### src/rtl/fmem_pkg.sv
// fmem_pkg: shared types and constants for the frame memory write path
// Contents: capture state enum, pixel lanes per memory word, lane index type.
package fmem_pkg;
    typedef enum logic {IDLE, CAPTURE} state_t;
    localparam int LANES = 4;
    typedef logic [$clog2(LANES)-1:0] lane_idx_t;
endpackage

### src/rtl/fmem_pixel_packer.sv
// fmem_pixel_packer: gathers pixels into a LANES-wide word, zero-padded on flush
// Ports:
//   clk, rst  clock and asynchronous active-high reset
//   push      pixel valid, data goes into the current lane
//   flush     emit the partial word if any lane is filled
//   data      pixel
//   emit      word is complete (combinational, same cycle as push/flush)
//   word      packed word, lane 0 in the low bits
module fmem_pixel_packer
    import fmem_pkg::*;
#(
    parameter int DATA_WIDTH = 24
) (
    input  logic                        clk,
    input  logic                        rst,
    input  logic                        push,
    input  logic                        flush,
    input  logic [DATA_WIDTH-1:0]       data,
    output logic                        emit,
    output logic [DATA_WIDTH*LANES-1:0] word
);
    logic [LANES-1:0][DATA_WIDTH-1:0] lanes_q, lanes_d;
    lane_idx_t idx_q;

    always_comb begin
        lanes_d = lanes_q;
        if (push) lanes_d[idx_q] = data;
    end

    assign emit = (push && idx_q == lane_idx_t'(LANES - 1)) || (flush && idx_q != '0);
    assign word = lanes_d;

    // lanes are cleared on every emit, so unfilled lanes of a flushed word read as zero
    always_ff @(posedge clk or posedge rst)
        if (rst) begin
            lanes_q <= '0;
            idx_q   <= '0;
        end else if (emit) begin
            lanes_q <= '0;
            idx_q   <= '0;
        end else if (push) begin
            lanes_q <= lanes_d;
            idx_q   <= idx_q + 1'b1;
        end
endmodule

### src/rtl/fmem_write_packer.sv
// fmem_write_packer: packs a pixel stream into memory words and issues sequential writes
// Ports:
//   i_clk, rst      clock and asynchronous active-high reset
//   i_wr_en         capture enable, sampled on vsync rise
//   i_vsync         frame sync, rising edge starts/ends a frame
//   i_de, i_data    pixel valid and pixel
//   i_hres, i_vres  expected frame geometry (size check only)
//   o_wen, o_waddr, o_wdata  registered memory write
//   o_busy          capturing
//   o_frame_done    one-cycle pulse after a capture frame ends
//   o_overflow      sticky, a write was dropped past ADDR_DEPTH
//   o_size_err      sticky geometry mismatch
// Build option: FMEM_WR_SIZE_CHECK_EN enables the line/frame size check; otherwise o_size_err is 0.
module fmem_write_packer
    import fmem_pkg::*;
#(
    parameter int DATA_WIDTH = 24,
    parameter int MEM_WIDTH  = DATA_WIDTH * LANES,
    parameter int ADDR_DEPTH = 512 * 512 / 4,
    parameter int ADDR_WIDTH = $clog2(ADDR_DEPTH)
) (
    input  logic                  i_clk,
    input  logic                  rst,
    input  logic                  i_wr_en,
    input  logic                  i_vsync,
    input  logic                  i_de,
    input  logic [DATA_WIDTH-1:0] i_data,
    input  logic [10:0]           i_hres,
    input  logic [10:0]           i_vres,
    output logic                  o_wen,
    output logic [ADDR_WIDTH-1:0] o_waddr,
    output logic [MEM_WIDTH-1:0]  o_wdata,
    output logic                  o_busy,
    output logic                  o_frame_done,
    output logic                  o_overflow,
    output logic                  o_size_err
);
    localparam logic [ADDR_WIDTH:0] FULL = (ADDR_WIDTH + 1)'(ADDR_DEPTH);

    state_t state_q, state_d;
    logic vsync_q, de_q;
    logic [ADDR_WIDTH:0] cnt_q;
    logic emit;
    logic [MEM_WIDTH-1:0] word;

    wire capture = state_q == CAPTURE;
    wire vs_rise = i_vsync && !vsync_q;
    wire de_fall = !i_de && de_q;
    wire start   = vs_rise && i_wr_en;
    // pixels on the vsync-rise cycle belong to no frame
    wire push    = capture && i_de && !vs_rise;
    wire flush   = capture && (vs_rise || de_fall);
    wire full    = cnt_q == FULL;

    fmem_pixel_packer #(.DATA_WIDTH(DATA_WIDTH)) u_packer (
        .clk  (i_clk),
        .rst  (rst),
        .push (push),
        .flush(flush),
        .data (i_data),
        .emit (emit),
        .word (word)
    );

    always_comb state_d = vs_rise ? (i_wr_en ? CAPTURE : IDLE) : state_q;

    always_ff @(posedge i_clk or posedge rst)
        if (rst) state_q <= IDLE;
        else state_q <= state_d;

    assign o_busy = capture;

    // a flush on the vsync-rise cycle still uses the old address; the counter restarts behind it
    always_ff @(posedge i_clk or posedge rst)
        if (rst) begin
            vsync_q      <= 1'b0;
            de_q         <= 1'b0;
            cnt_q        <= '0;
            o_wen        <= 1'b0;
            o_waddr      <= '0;
            o_wdata      <= '0;
            o_frame_done <= 1'b0;
            o_overflow   <= 1'b0;
        end else begin
            vsync_q      <= i_vsync;
            de_q         <= i_de;
            o_frame_done <= vs_rise && capture;
            o_wen        <= emit && !full;
            if (emit && !full) begin
                o_waddr <= cnt_q[ADDR_WIDTH-1:0];
                o_wdata <= word;
            end
            if (vs_rise) cnt_q <= '0;
            else if (emit && !full) cnt_q <= cnt_q + 1'b1;
            // an overflow from the closing frame's flush outlives the restart
            if (start) o_overflow <= 1'b0;
            if (emit && full) o_overflow <= 1'b1;
        end

`ifdef FMEM_WR_SIZE_CHECK_EN
    logic [11:0] pix_q, line_q;

    always_ff @(posedge i_clk or posedge rst)
        if (rst) begin
            pix_q      <= '0;
            line_q     <= '0;
            o_size_err <= 1'b0;
        end else begin
            if (start || de_fall) pix_q <= '0;
            else if (push) pix_q <= pix_q + 1'b1;
            if (start) line_q <= '0;
            else if (capture && de_fall) line_q <= line_q + 1'b1;
            // errors found at the end of a frame stay visible across its restart
            if (start) o_size_err <= 1'b0;
            if (capture && de_fall && pix_q != {1'b0, i_hres}) o_size_err <= 1'b1;
            if (capture && vs_rise && line_q != {1'b0, i_vres}) o_size_err <= 1'b1;
        end
`else
    logic unused_size;
    assign unused_size = ^{i_hres, i_vres};
    assign o_size_err  = 1'b0;
`endif
endmodule

### config.mk
export PLATFORM = ihp-sg13g2
export DESIGN_NAME = fmem_write_packer
export DESIGN_NICKNAME = d
export VERILOG_FILES = /design/src/rtl/fmem_pkg.sv /design/src/rtl/fmem_pixel_packer.sv /design/src/rtl/fmem_write_packer.sv
export SDC_FILE = /design/constraint.sdc
export NUM_CORES = 1
export LEC_CHECK = 0
export ABC_CLOCK_PERIOD_IN_PS = 14650
export BUFFER_PORTS_ARGS = -buffer_cell sg13g2_buf_2
export CAP_MARGIN = 25
export CORE_MARGIN = 24
export CORE_UTILIZATION = 45
export DETAILED_ROUTE_END_ITERATION = 8
export GPL_ROUTABILITY_DRIVEN = 0
export PLACE_DENSITY_LB_ADDON = 0.25
export SKIP_CTS_REPAIR_TIMING = 1
export SLEW_MARGIN = 10
export SYNTH_ARGS = -nofsm -noshare
export SYNTH_HDL_FRONTEND = slang
export SYNTH_SLANG_ARGS = --single-unit
export TNS_END_PERCENT = 10
### constraint.sdc
create_clock -name i_clk -period 14.65 [get_ports i_clk]
set_input_delay 2.1975 -clock i_clk [delete_from_list [all_inputs] [get_ports i_clk]]
set_output_delay 2.1975 -clock i_clk [all_outputs]
set_load 0.005 [all_outputs]
* Word level (Yosys, flattened, before mapping)
Cells that the tools add are included.
** Word-level totals
- RAM bits :: 0
- Memory bits (read-only) :: 0
- Word-level logic and storage cells :: 55
- Register bits :: 233
- Output and inout port bits :: 117
- Bits of input ports :: 51
- Bits in latches :: 0
- Memories kept :: 0
** Cells by class
- Bitwise logic cells :: 0
- Order comparisons :: 2
- Multipliers :: 0
- $add $sub $neg :: 2
- Reduce and logical (&&, ||, !) cells :: 22
- Equality and inequality tests :: 2
- Multiplexer cells :: 13
- Divide/modulo/power cells :: 0
- Shifts and indexed selects :: 0
** Operators by type and width (number)
- two-way mux 96 bit :: 3
- bitwise mux 96 bit :: 1
- demux 24 bit (select 2 bit) :: 1
- two-way mux 17 bit :: 2
- two-way mux 24 bit :: 1
- adder 17 x 1 -> 17 bit (second input constant) :: 1
- == test 17 bit (second input constant) :: 1
- logical AND 1 bit :: 12
- nonzero test 2 bit :: 4
- zero test 1 bit :: 4
- two-way mux 2 bit :: 2
- < comparator 2 x 3 -> 1 bit (second input constant) :: 1
- two-way mux 1 bit :: 3
- adder 2 x 1 -> 2 bit (second input constant) :: 1
- == test 2 bit (second input constant) :: 1
- greater-or-equal comparator 2 x 1 -> 1 bit (second input constant) :: 1
- logical OR 1 bit :: 2

* Depth between registers and ports, before layout
Gate-level depths: netlist of run 1.
- Depth in word-level cells :: 9
- Gate-level depth with buffers :: 12

* Hierarchy
From an unflattened synthesis of run 1, not the netlist that was laid out.
** Second synthesis, totals
- Cells, all modules :: 892
- Area, all modules :: 19715.2 µm²
** By module, submodules not included
- fmem_write_packer :: sequential area each 6613.5 µm², cells an instance 359, area each 10082.6 µm², times used 1
- fmem_pixel_packer :: sequential area each 4800.9 µm², cells an instance 533, area each 9632.5 µm², times used 1

* Least setup slack after synthesis of run 1
No wires, ideal clock.
- Path kind :: input to register
- From :: in i_de
- To :: reg o_wdata[0]
- Required time :: 14.528 ns
- Cell stages on the path :: 12
- Arrival time :: 3.233 ns
- Setup slack :: 11.295 ns
- Path buffers :: 6
- Library setup time :: 0.122 ns
- Cells stage by stage :: buf_8 -> nand2b_1 -> and3_1 -> buf_4 -> nor3_2 -> nand2_2 -> buf_8 -> inv_8 -> buf_16 -> buf_16 -> buf_16 -> mux2_1
** Between the ends
- Word-level cells in the longest chain between the ends :: 7
- Elaborated cells between the ends (all ways) :: 11
- Classes of those cells :: mux: 1; reduce/logical: 10
** Ends and longest elaborated chain
- start, declared :: RTL line fmem_write_packer.sv:26 : input logic i_de,
- zero test 1 bit :: RTL line fmem_write_packer.sv:48 : wire de_fall = !i_de && de_q;
- logical AND 1 bit :: RTL line fmem_write_packer.sv:48
- logical OR 1 bit :: RTL line fmem_write_packer.sv:52 : wire flush = capture && (vs_rise || de_fall);
- logical AND 1 bit :: RTL line fmem_write_packer.sv:52
- logical AND 1 bit :: RTL line fmem_pixel_packer.sv:30 : assign emit = (push && idx_q == lane_idx_t'(LANES - 1)) || (flush && idx_q != '0);
- logical OR 1 bit :: RTL line fmem_pixel_packer.sv:30
- logical AND 1 bit :: RTL line fmem_write_packer.sv:89 : if (emit && !full) begin
- end signal, assigned :: RTL line fmem_write_packer.sv:91 : o_wdata <= word;
- end, declared :: RTL line fmem_write_packer.sv:32 : output logic [MEM_WIDTH-1:0] o_wdata,
Several ways; a longest one is shown, not always the timed one.
A chain may end at the register's enable or synchronous reset.

* Final worst setup path of run 1
- From :: in i_vsync
- To :: reg o_wdata[34]
** Between the ends
- Word-level cells in the longest chain between the ends :: 6
- Elaborated cells between the ends (all ways) :: 10
- Classes of those cells :: mux: 1; reduce/logical: 9
** Ends and longest elaborated chain
- start, declared :: RTL line fmem_write_packer.sv:25 : input logic i_vsync,
- logical AND 1 bit (*) :: RTL line fmem_write_packer.sv:47 : wire vs_rise = i_vsync && !vsync_q;
- zero test 1 bit / logical OR 1 bit (equally long branches) :: RTL line fmem_write_packer.sv:51, fmem_write_packer.sv:52
- logical AND 1 bit, on equally long branches :: RTL line fmem_write_packer.sv:51, fmem_write_packer.sv:52
- logical AND 1 bit :: RTL line fmem_pixel_packer.sv:30
- logical OR 1 bit :: RTL line fmem_pixel_packer.sv:30
- logical AND 1 bit :: RTL line fmem_write_packer.sv:89
Mark *: on every way between the ends. The rest lies on a longest branch, timed or not.

==> impl_metrics.csv, run 1 <==
group,metric,value,unit
place,portBuffers,144,
cells_and_area,final_cell_area,21800,um^2
yosys,yosys_warnings,1,
timing,finalSetupViolations,0,
yosys,synth.distinct_cells,34,
clock_network,worst_setup_hold_path_clk_slew,20,ps
worst_setup_path,critPathRequiredTime,14820,ps
route,route.detailed.wl_per_inst,32.0,um
floorplanning,start_util,46.2,%
worst_setup_path,timing.critical_path.from,"i_vsync",
worst_setup_path,crit_chain,"buf_2 -> nand2b_1 -> buf_1 -> nand2_1 -> nor3_2 -> buf_1 -> buf_1 -> buf_1 -> buf_1 -> mux2_1 -> mux2_1",
worst_setup_path,path_buf_inv,6,
floorplanning,num_rows,53,
power,power_frac_seq,57.0,%
worst_setup_path,crit_path_end,"o_wdata[34]$_DFFE_PP0P_",
timing,max_slew.worst_pin.slew,632,ps
cells_and_area,instances_no_fill,1054,
yosys,synth_cells,856,
timing,setup_total_negative_slack,0,ps
place,place.detailed.instances,1011,
yosys,synth-simple-area-share,6.63,%
hold_path,hold_path_depth,1,
clock_network,cts_num_sinks,233,
worst_setup_path,reg2reg_from,"vsync_q$_DFF_PP0_",
worst_setup_path,start_kind,"input pin",
worst_setup_path,crit_fanout,8,
floorplanning,well_tap_count,0,
worst_setup_path,timing.reg2reg.worst_path_depth,10,
route,detail_route.iter0.violations,254,
grt,first_pass_grt_wire_length,51.7,mm
floorplanning,floorplan.die.height,254,um
timing,rsz_0062_raised_after_global_routing,"no",
hold_path,hold_class,"reg -> reg",
clock_network,cts_buffers,39,
floorplanning,floorplan.die.width,254,um
yosys,synth.avg_cell_area,22.2,um^2
floorplanning,core_region_area,41200,um^2
status,status,"finished, final reports clean",
route,vias,6544,
yosys,synth-compound-area-share,5.35,%
clock_network,htreeDepth,3,
power,power_frac_clock,28.5,%
power,leakage,1370,nW
power,internal_power,1.60,mW
cells_and_area,post_route_cells_drive_above_1_share,18.4,%
worst_setup_path,ff2ff_setup_slack,12450,ps
place,detailed_place.area,20000,um^2
floorplanning,io-pin-count,168,
floorplanning,floorplan.die_area,64300,um^2
timing,clock_skew,7.09,ps
worst_setup_path,slowest_stage,"sg13g2_buf_1",
yosys,syn-num-nets,907,
timing,timing.final.max_slew_violations,0,
place,detailedPlacementHpwl,25.6,mm
power,p_per_area,90.0,nW/um^2
worst_setup_path,path_delay_family,"buffers and inverters",
grt,antenna_found_initial,0,
yosys,fraction_of_post_synthesis_cell_area_in_the_top_cell_type_by_area,60.1,%
yosys,synth_flop_cell,"sg13g2_dfrbpq_1",
grt,grt-ovfl-total,0,
power,power,1.96,mW
worst_setup_path,timing_worst_setup_path_type,"in -> reg",
cells_and_area,num_antenna_cells,0,
timing,fanout_violations,0,
power,netSwitchingPower,0.359,mW
yosys,synth_area_leader_cell,"sg13g2_dfrbpq_1",
yosys,proportion_of_synthesized_area_in_mux_cells,20.0,%
yosys,syn_area,19000,um^2
cells_and_area,finalNetCount,1103,
power,power.share.switching,18.3,%
worst_setup_path,crit_path_end_kind,"flop",
clock_network,cts_tree,"done",
grt,maximum_number_of_pins_on_one_net_before_global_route_repair,9,
route,drt-vias-per-instance,6.21,
clock_network,clock_tree.buffer_depth,3,
route,drt_drc_violations_left,0,
yosys,synth.ff_latch_count,233,
clock_network,worstSkewPairLatency,290,ps
timing,period_utilisation_layout,27.1,%
grt,vias_in_the_first_global_route,7250,
route,drtPass1Iterations,4,
cells_and_area,synthToLayoutAreaGrowth,14.4,%
clock_network,clockRootBuffer,"sg13g2_buf_8",
worst_setup_path,reg_to_reg_critical_path_endpoint,"o_wdata[34]$_DFFE_PP0P_",
yosys,xor_and_xnor_fraction_of_the_mapped_netlist_area,0.458,%
worst_setup_path,critPathMaxStageDelay,240,ps
power,irDropWorstVdd,0.972,mV
timing,layout_min_cycle_time,3960,ps
worst_setup_path,cpMostUsedCell,"sg13g2_buf_1",
route,finalWirelength,33.7,mm
grt,grt_util_all_layers,6.90,%
timing,fmaxAchievable,252,MHz
timing,hold_viol_final,0,
timing,slew-limit-headroom,74.8,%
cells_and_area,final_core_util,52.9,%
yosys,synth_top_cells_by_area,"sg13g2_dfrbpq_1 (60%), sg13g2_mux2_1 (20%), sg13g2_a22oi_1 (2.8%)",
power,share_of_total_power_in_combinational_logic,14.5,%
job,drv.max_cap_violation_count,0,
worst_setup_path,worst-endpoint-arrival,4130,ps
route,ant_nets,0,
worst_setup_path,depth_of_the_critical_timing_path_with_buffers_and_inverters_included,11,
yosys,synth-seq-area-share,60.1,%
yosys,synth_comb_area_leader,"multiplexers",
## Yosys cell counts (3+ instances only)
cell and number:
sg13g2_nor2_1 17, sg13g2_buf_4 3, sg13g2_nand4_1 3, sg13g2_nand2_1 41
sg13g2_nand2b_1 9, sg13g2_a22oi_1 49, sg13g2_buf_2 14, sg13g2_or3_1 4
sg13g2_xnor2_1 5, sg13g2_nor3_1 5, sg13g2_nor4_1 6, sg13g2_mux2_1 209
sg13g2_a21oi_1 11, sg13g2_nor3_2 4, sg13g2_nand3_1 10, sg13g2_and2_1 29
sg13g2_nor2b_1 3, sg13g2_buf_16 3, sg13g2_dfrbpq_1 233, sg13g2_inv_1 79
sg13g2_buf_1 54, sg13g2_and3_1 3, sg13g2_buf_8 12, sg13g2_o21ai_1 38
## cell type report
| type | instances | area, um^2 |
|---|---|---|
| clock buffer | 42 | 1710 |
| clock inverter | 1 | 5.44 |
| fill | 2160 | 19400 |
| inverter | 80 | 448 |
| multi-input combinational | 456 | 6160 |
| sequential | 233 | 11400 |
| tie | 1 | 7.26 |
| timing repair buffer | 241 | 2010 |
## logic make-up after synthesis
kind of cell	count (synthesis)
buffers and inverters	166
AO/OA/AOI/OAI	101
flip-flops	233
XOR/XNOR	6
AND/OR/NAND/NOR	140
multiplexers	209
other	1
## layout by cell type, fill, tap and decap left out, drive strengths merged
master,netlist,routed
or2,1,1
nand4,3,3
inv,80,81
mux2,209,209
nand2b,9,9
nand3,10,10
or4,1,1
dfrbpq,233,233
nor2,17,17
nand3b,1,1
a21o,2,2
nand2,43,43
a21oi,11,11
o21ai,38,38
xnor2,5,5
tielo,1,1
xor2,1,1
and2,29,29
or3,4,4
and3,3,3
nor4,7,7
nor3,9,9
a22oi,49,49
a221oi,1,1
nor2b,3,3
buf,86,283
## registers in the layout, summed over array words and instances, names as in the netlist
name,count
o_overflow,1
u_packer.lanes_q,96
vsync_q,1
o_wen,1
u_packer.idx_q,2
cnt_q,17
de_q,1
o_waddr,16
o_busy,1
o_wdata,96
o_frame_done,1
## per-layer routing
| layer | global-route usage, % | up-vias | routed length [um] |
|---|---|---|---|
| Metal5 | 0 | - | 0 |
| Metal3 | 11.7 | 47 | 15800 |
| Metal4 | 0 | 0 | 262 |
| Metal2 | 16.4 | 3024 | 17600 |
| Metal1 | - | 3473 | - |
## how the worst min path moves through the flow
stage	slack [ps]	end	from
2_1_floorplan	250	u_packer.lanes_q[72]$_DFFE_PP0P_	u_packer.lanes_q[72]$_DFFE_PP0P_
3_3_place_gp	260	u_packer.lanes_q[78]$_DFFE_PP0P_	u_packer.lanes_q[78]$_DFFE_PP0P_
3_5_place_dp	270	u_packer.lanes_q[81]$_DFFE_PP0P_	u_packer.lanes_q[81]$_DFFE_PP0P_
4_1_cts	270	u_packer.lanes_q[81]$_DFFE_PP0P_	u_packer.lanes_q[81]$_DFFE_PP0P_
5_1_grt	280	u_packer.lanes_q[92]$_DFFE_PP0P_	u_packer.lanes_q[92]$_DFFE_PP0P_
6_report	270	u_packer.lanes_q[85]$_DFFE_PP0P_	u_packer.lanes_q[85]$_DFFE_PP0P_
## per-stage QoR
step / hold slack (ps) / setup WS, ps
2_1_floorplan: 254 / 8300
3_3_place_gp: 263 / 10340
3_5_place_dp: 265 / 10330
4_1_cts: 273 / 10650
5_1_grt: 277 / 10490
6_report: 269 / 10690
## power groups by stage
stage	registers (mW)	logic [mW]	clock network, mW
3_5_place_dp	1.12	0.289	0
6_report	1.12	0.284	0.558
5_1_grt	1.13	0.316	0.588
2_1_floorplan	1.12	0.200	0
4_1_cts	1.12	0.290	0.563
3_3_place_gp	1.12	0.285	0
No activity file was read; power rests on OpenSTA's default activity.
==> inputs of run 2 (changes only) <==
- ABC_CLOCK_PERIOD_IN_PS: 14650 -> 3500
- clock period: 14.65 -> 3.5 ns (I/O delays scaled with it)
==> impl_metrics.csv, run 2 (synthesis gave the netlist of run 1 again) <==
group,metric,value,unit
status,status,"finished, final reports clean",
timing,hold_viol_final,0,
worst_setup_path,timing.critical_path.from,"u_packer.idx_q[1]$_DFFE_PP0P_",
worst_setup_path,path_buf_inv,5,
grt,grt_util_all_layers,6.86,%
grt,maximum_number_of_pins_on_one_net_before_global_route_repair,9,
power,leakage,1360,nW
route,vias,6519,
worst_setup_path,crit_path_end_kind,"flop",
worst_setup_path,cpMostUsedCell,"sg13g2_buf_1",
cells_and_area,num_antenna_cells,0,
route,drt_drc_violations_left,0,
timing,timing.final.max_slew_violations,0,
cells_and_area,synthToLayoutAreaGrowth,14.8,%
route,ant_nets,0,
timing,finalSetupViolations,0,
cells_and_area,instances_no_fill,1060,
floorplanning,core_region_area,41200,um^2
clock_network,worstSkewPairLatency,290,ps
place,place.detailed.instances,1017,
clock_network,worst_setup_hold_path_clk_slew,20,ps
hold_path,hold_path_depth,1,
timing,setup_total_negative_slack,0,ps
floorplanning,num_rows,53,
grt,first_pass_grt_wire_length,51.4,mm
place,detailedPlacementHpwl,25.1,mm
worst_setup_path,start_kind,"flop",
grt,vias_in_the_first_global_route,7185,
route,detail_route.iter0.violations,238,
place,portBuffers,144,
timing,slew-limit-headroom,65.2,%
power,irDropWorstVdd,4.51,mV
timing,max_slew.worst_pin.slew,872,ps
floorplanning,start_util,46.2,%
cells_and_area,post_route_cells_drive_above_1_share,19.4,%
worst_setup_path,timing.reg2reg.worst_path_depth,10,
floorplanning,floorplan.die_area,64300,um^2
worst_setup_path,worst-endpoint-arrival,2260,ps
worst_setup_path,timing_worst_setup_path_type,"reg -> reg",
route,drtPass1Iterations,4,
worst_setup_path,crit_path_end,"o_wdata[36]$_DFFE_PP0P_",
cells_and_area,mostFrequentLayoutCell,"sg13g2_dfrbpq_1",
worst_setup_path,ff2ff_setup_slack,1400,ps
worst_setup_path,reg_to_reg_critical_path_endpoint,"o_wdata[36]$_DFFE_PP0P_",
grt,antenna_found_initial,0,
clock_network,cts_tree,"done",
worst_setup_path,crit_chain,"buf_1 -> nand2_2 -> and3_1 -> nor3_2 -> nand2_2 -> inv_8 -> buf_1 -> buf_1 -> buf_1 -> mux2_1",
timing,rsz_0062_raised_after_global_routing,"no",
worst_setup_path,reg2reg_from,"u_packer.idx_q[1]$_DFFE_PP0P_",
route,drt-vias-per-instance,6.15,
timing,period_utilisation_layout,59.9,%
clock_network,cts_num_sinks,233,
clock_network,cts_buffers,39,
worst_setup_path,path_delay_family,"buffers and inverters",
clock_network,clock_tree.buffer_depth,3,
cells_and_area,finalNetCount,1109,
cells_and_area,largest_registers_in_the_final_layout,"o_wdata x96, u_packer.lanes_q x96, cnt_q x17",
floorplanning,io-pin-count,168,
place,place_worst_setup_slack,1080,ps
floorplanning,floorplan.die.width,254,um
grt,grt-ovfl-total,0,
route,route.detailed.wl_per_inst,31.3,um
hold_path,hold_class,"reg -> reg",
job,drv.max_cap_violation_count,0,
floorplanning,well_tap_count,0,
worst_setup_path,slowest_stage,"sg13g2_nor3_2",
worst_setup_path,critPathMaxStageDelay,230,ps
worst_setup_path,depth_of_the_critical_timing_path_with_buffers_and_inverters_included,10,
floorplanning,floorplan.die.height,254,um
timing,hold_slack,269,ps
power,p_per_area,375,nW/um^2
timing,fanout_violations,0,
timing,fmaxAchievable,477,MHz
worst_setup_path,crit_fanout,8,
worst_setup_path,critPathRequiredTime,3670,ps
cells_and_area,layout_common_cells,"sg13g2_dfrbpq_1 (233), sg13g2_mux2_1 (209), sg13g2_buf_2 (155)",
timing,layout_min_cycle_time,2100,ps
timing,layout_setup_ws,1400,ps
clock_network,htreeDepth,3,
timing,clock_skew,7.18,ps
route,finalWirelength,33.2,mm
clock_network,clockRootBuffer,"sg13g2_buf_8",
[run 2: worst reg2reg max path: stages (launching register included)]
cell and delay (ps):
sg13g2_dfrbpq_1 210, sg13g2_buf_1 190, sg13g2_nand2_2 120, sg13g2_and3_1 200
sg13g2_nor3_2 230, sg13g2_nand2_2 150, sg13g2_inv_8 60, sg13g2_buf_1 230
sg13g2_buf_1 180, sg13g2_buf_1 200, sg13g2_mux2_1 200
[run 2: metal layers]
| metal | track usage, % | routed length [um] | vias to the layer above |
|---|---|---|---|
| Metal1 | - | - | 3493 |
| Metal3 | 11.8 | 15800 | 34 |
| Metal4 | 0 | 236 | 0 |
| Metal2 | 16.1 | 17200 | 2992 |
| Metal5 | 0 | 0 | - |
[run 2: how the worst min path moves through the flow]
stage | from | to | slack (ps)
global route | u_packer.lanes_q[76]$_DFFE_PP0P_ | u_packer.lanes_q[76]$_DFFE_PP0P_ | 280
detailed placement | u_packer.lanes_q[73]$_DFFE_PP0P_ | u_packer.lanes_q[73]$_DFFE_PP0P_ | 270
CTS | u_packer.lanes_q[93]$_DFFE_PP0P_ | u_packer.lanes_q[93]$_DFFE_PP0P_ | 270
finish | u_packer.lanes_q[76]$_DFFE_PP0P_ | u_packer.lanes_q[76]$_DFFE_PP0P_ | 270
global placement | u_packer.lanes_q[95]$_DFFE_PP0P_ | u_packer.lanes_q[95]$_DFFE_PP0P_ | 260
floorplan | u_packer.lanes_q[72]$_DFFE_PP0P_ | u_packer.lanes_q[72]$_DFFE_PP0P_ | 250
[run 2: metrics by stage]
step                util (%)  power (mW)  area, um^2
floorplan                  -        5.51       19000
global placement        48.8        5.89       20100
detailed placement      48.8        5.91       20100
CTS                     53.0        8.25       21800
global route            53.0        8.51       21800
finish                  53.0        8.19       21800
[run 2: layout make-up]
| class | instances | area [um^2] |
|---|---|---|
| Clock buffer | 42 | 1710 |
| Clock inverter | 1 | 5.44 |
| Fill cell | 2163 | 19300 |
| Inverter | 80 | 450 |
| Multi-Input combinational cell | 456 | 6160 |
| Sequential cell | 233 | 11400 |
| Tie cell | 1 | 7.26 |
| Timing Repair Buffer | 247 | 2070 |
[run 2: power by group]
part	switching [mW]	total, mW	internal (mW)
combinational	0.518	1.18	0.663
clock	0.776	2.33	1.56
sequential	0.199	4.67	4.47
==> inputs of run 3 (changes only) <==
- ABC_CLOCK_PERIOD_IN_PS: 3500 -> 2100
- clock period: 3.5 -> 2.1 ns (I/O delays scaled with it)
==> impl_metrics.csv, run 3 (synthesis gave the netlist of run 1 again) <==
group,metric,value,unit
status,status,"finished, final reports clean",
worst_setup_path,critPathRequiredTime,2280,ps
timing,period_utilisation_layout,79.7,%
worst_setup_path,worst-endpoint-arrival,1850,ps
route,drtPass1Iterations,4,
worst_setup_path,cpMostUsedCell,"sg13g2_buf_1",
route,finalWirelength,34.2,mm
worst_setup_path,crit_path_end_kind,"flop",
worst_setup_path,slowest_stage,"sg13g2_nand4_1",
grt,vias_in_the_first_global_route,7395,
timing,finalSetupViolations,0,
cells_and_area,largest_registers_in_the_final_layout,"o_wdata x96, u_packer.lanes_q x96, cnt_q x17",
timing,clock_skew,8.34,ps
clock_network,worst_setup_hold_path_clk_slew,30,ps
floorplanning,start_util,46.2,%
timing,timing.final.max_slew_violations,0,
timing,fanout_violations,0,
clock_network,cts_tree,"done",
hold_path,worstHoldEndpoint,"vsync_q$_DFF_PP0_",
route,route.detailed.wl_per_inst,31.5,um
timing,slew-limit-headroom,80.6,%
route,detail_route.iter0.violations,219,
clock_network,cts_num_sinks,233,
cells_and_area,num_antenna_cells,0,
worst_setup_path,crit_chain,"or4_1 -> nor3_2 -> nand4_1 -> nand2_2 -> buf_1 -> buf_1 -> mux2_1",
worst_setup_path,timing_worst_setup_path_type,"reg -> reg",
clock_network,worstSkewPairLatency,290,ps
cells_and_area,finalNetCount,1135,
place,detailedPlacementHpwl,26.1,mm
timing,layout_min_cycle_time,1670,ps
clock_network,htreeDepth,3,
worst_setup_path,reg_to_reg_critical_path_endpoint,"o_waddr[10]$_DFFE_PP0P_",
floorplanning,floorplan.die.height,254,um
worst_setup_path,crit_fanout,6,
floorplanning,io-pin-count,168,
timing,max_slew.worst_pin.slew,487,ps
worst_setup_path,critPathMaxStageDelay,250,ps
clock_network,clock_tree.buffer_depth,3,
cells_and_area,instances_no_fill,1086,
cells_and_area,post_route_cells_drive_above_1_share,20.7,%
power,p_per_area,620,nW/um^2
cells_and_area,layout_common_cells,"sg13g2_dfrbpq_1 (233), sg13g2_mux2_1 (209), sg13g2_buf_2 (165)",
worst_setup_path,timing.reg2reg.worst_path_depth,7,
route,drt_drc_violations_left,0,
worst_setup_path,timing.critical_path.from,"cnt_q[2]$_DFFE_PP0P_",
cells_and_area,final_cell_area,22100,um^2
worst_setup_path,reg2reg_from,"cnt_q[2]$_DFFE_PP0P_",
grt,grt-ovfl-total,0,
cells_and_area,synthToLayoutAreaGrowth,16.5,%
route,vias,6626,
place,portBuffers,144,
floorplanning,floorplan.die.width,254,um
cells_and_area,mostFrequentLayoutCell,"sg13g2_dfrbpq_1",
power,irDropWorstVdd,8.12,mV
timing,fmaxAchievable,598,MHz
clock_network,clockRootBuffer,"sg13g2_buf_8",
floorplanning,core_region_area,41200,um^2
timing,setup_total_negative_slack,0,ps
job,drv.max_cap_violation_count,0,
place,place.detailed.instances,1043,
floorplanning,num_rows,53,
floorplanning,floorplan.die_area,64300,um^2
timing,rsz_0062_raised_after_global_routing,"no",
hold_path,hold_class,"in -> reg",
floorplanning,well_tap_count,0,
clock_network,cts_buffers,39,
worst_setup_path,start_kind,"flop",
hold_path,hold_path_depth,1,
timing,hold_viol_final,0,
power,leakage,1340,nW
grt,grt_util_all_layers,7.03,%
place,detailed_place.area,20400,um^2
grt,maximum_number_of_pins_on_one_net_before_global_route_repair,9,
route,drt-vias-per-instance,6.10,
grt,first_pass_grt_wire_length,52.6,mm
route,ant_nets,0,
cells_and_area,fill_cells,2200,
hold_path,holdCritStartpoint,"i_vsync",
grt,antenna_found_initial,0,
worst_setup_path,ff2ff_setup_slack,430,ps
run 3: worst max path at each step:
stage	slack [ps]	endpoint
floorplan	550	cnt_q[0]$_DFFE_PP0P_
global placement	240	o_wdata[4]$_DFFE_PP0P_
detailed placement	230	o_wdata[3]$_DFFE_PP0P_
CTS	390	o_waddr[10]$_DFFE_PP0P_
global route	280	o_waddr[9]$_DFFE_PP0P_
finish	430	o_waddr[10]$_DFFE_PP0P_
run 3: power breakdown:
group	internal, mW	total (mW)	switching, mW
clock network	2.59	3.90	1.31
logic	1.15	2.02	0.877
registers	7.46	7.80	0.346
run 3: through the flow:
step	utilization [%]	setup WS [ps]	total power [mW]	hold WS, ps
after global placement	49.6	241	9.88	263
after CTS	53.8	393	13.8	96.2
after detailed placement	49.6	232	9.91	266
after global routing	53.8	276	14.3	89.1
after floorplan	-	552	9.16	254
final	53.8	427	13.7	122
run 3: metal layers:
metal	track usage, %	vias to the layer above	share of wire, %	wire [um]
Metal1	-	3543	-	-
Metal5	0	-	0	0
Metal3	12.1	21	48	16300
Metal4	0	0	0.20	68
Metal2	16.5	3062	52	17800
run 3: area by class of cell:
cell class | instances | area [um^2] | area share, %
Clock buffer | 42 | 1710 | 7.72
Clock inverter | 1 | 5.44 | 0.0246
Inverter | 80 | 454 | 2.05
Multi-Input combinational cell | 456 | 6160 | 27.8
Sequential cell | 233 | 11400 | 51.6
Tie cell | 1 | 7.26 | 0.0328
Timing Repair Buffer | 273 | 2390 | 10.8
run 3: critical path: cells and delay by family, from the launching register on:
family / cells / cell delay [ps]
DFF: 1 / 230
buffers and inverters: 2 / 410
and+or+nand+nor: 4 / 720
muxes: 1 / 190
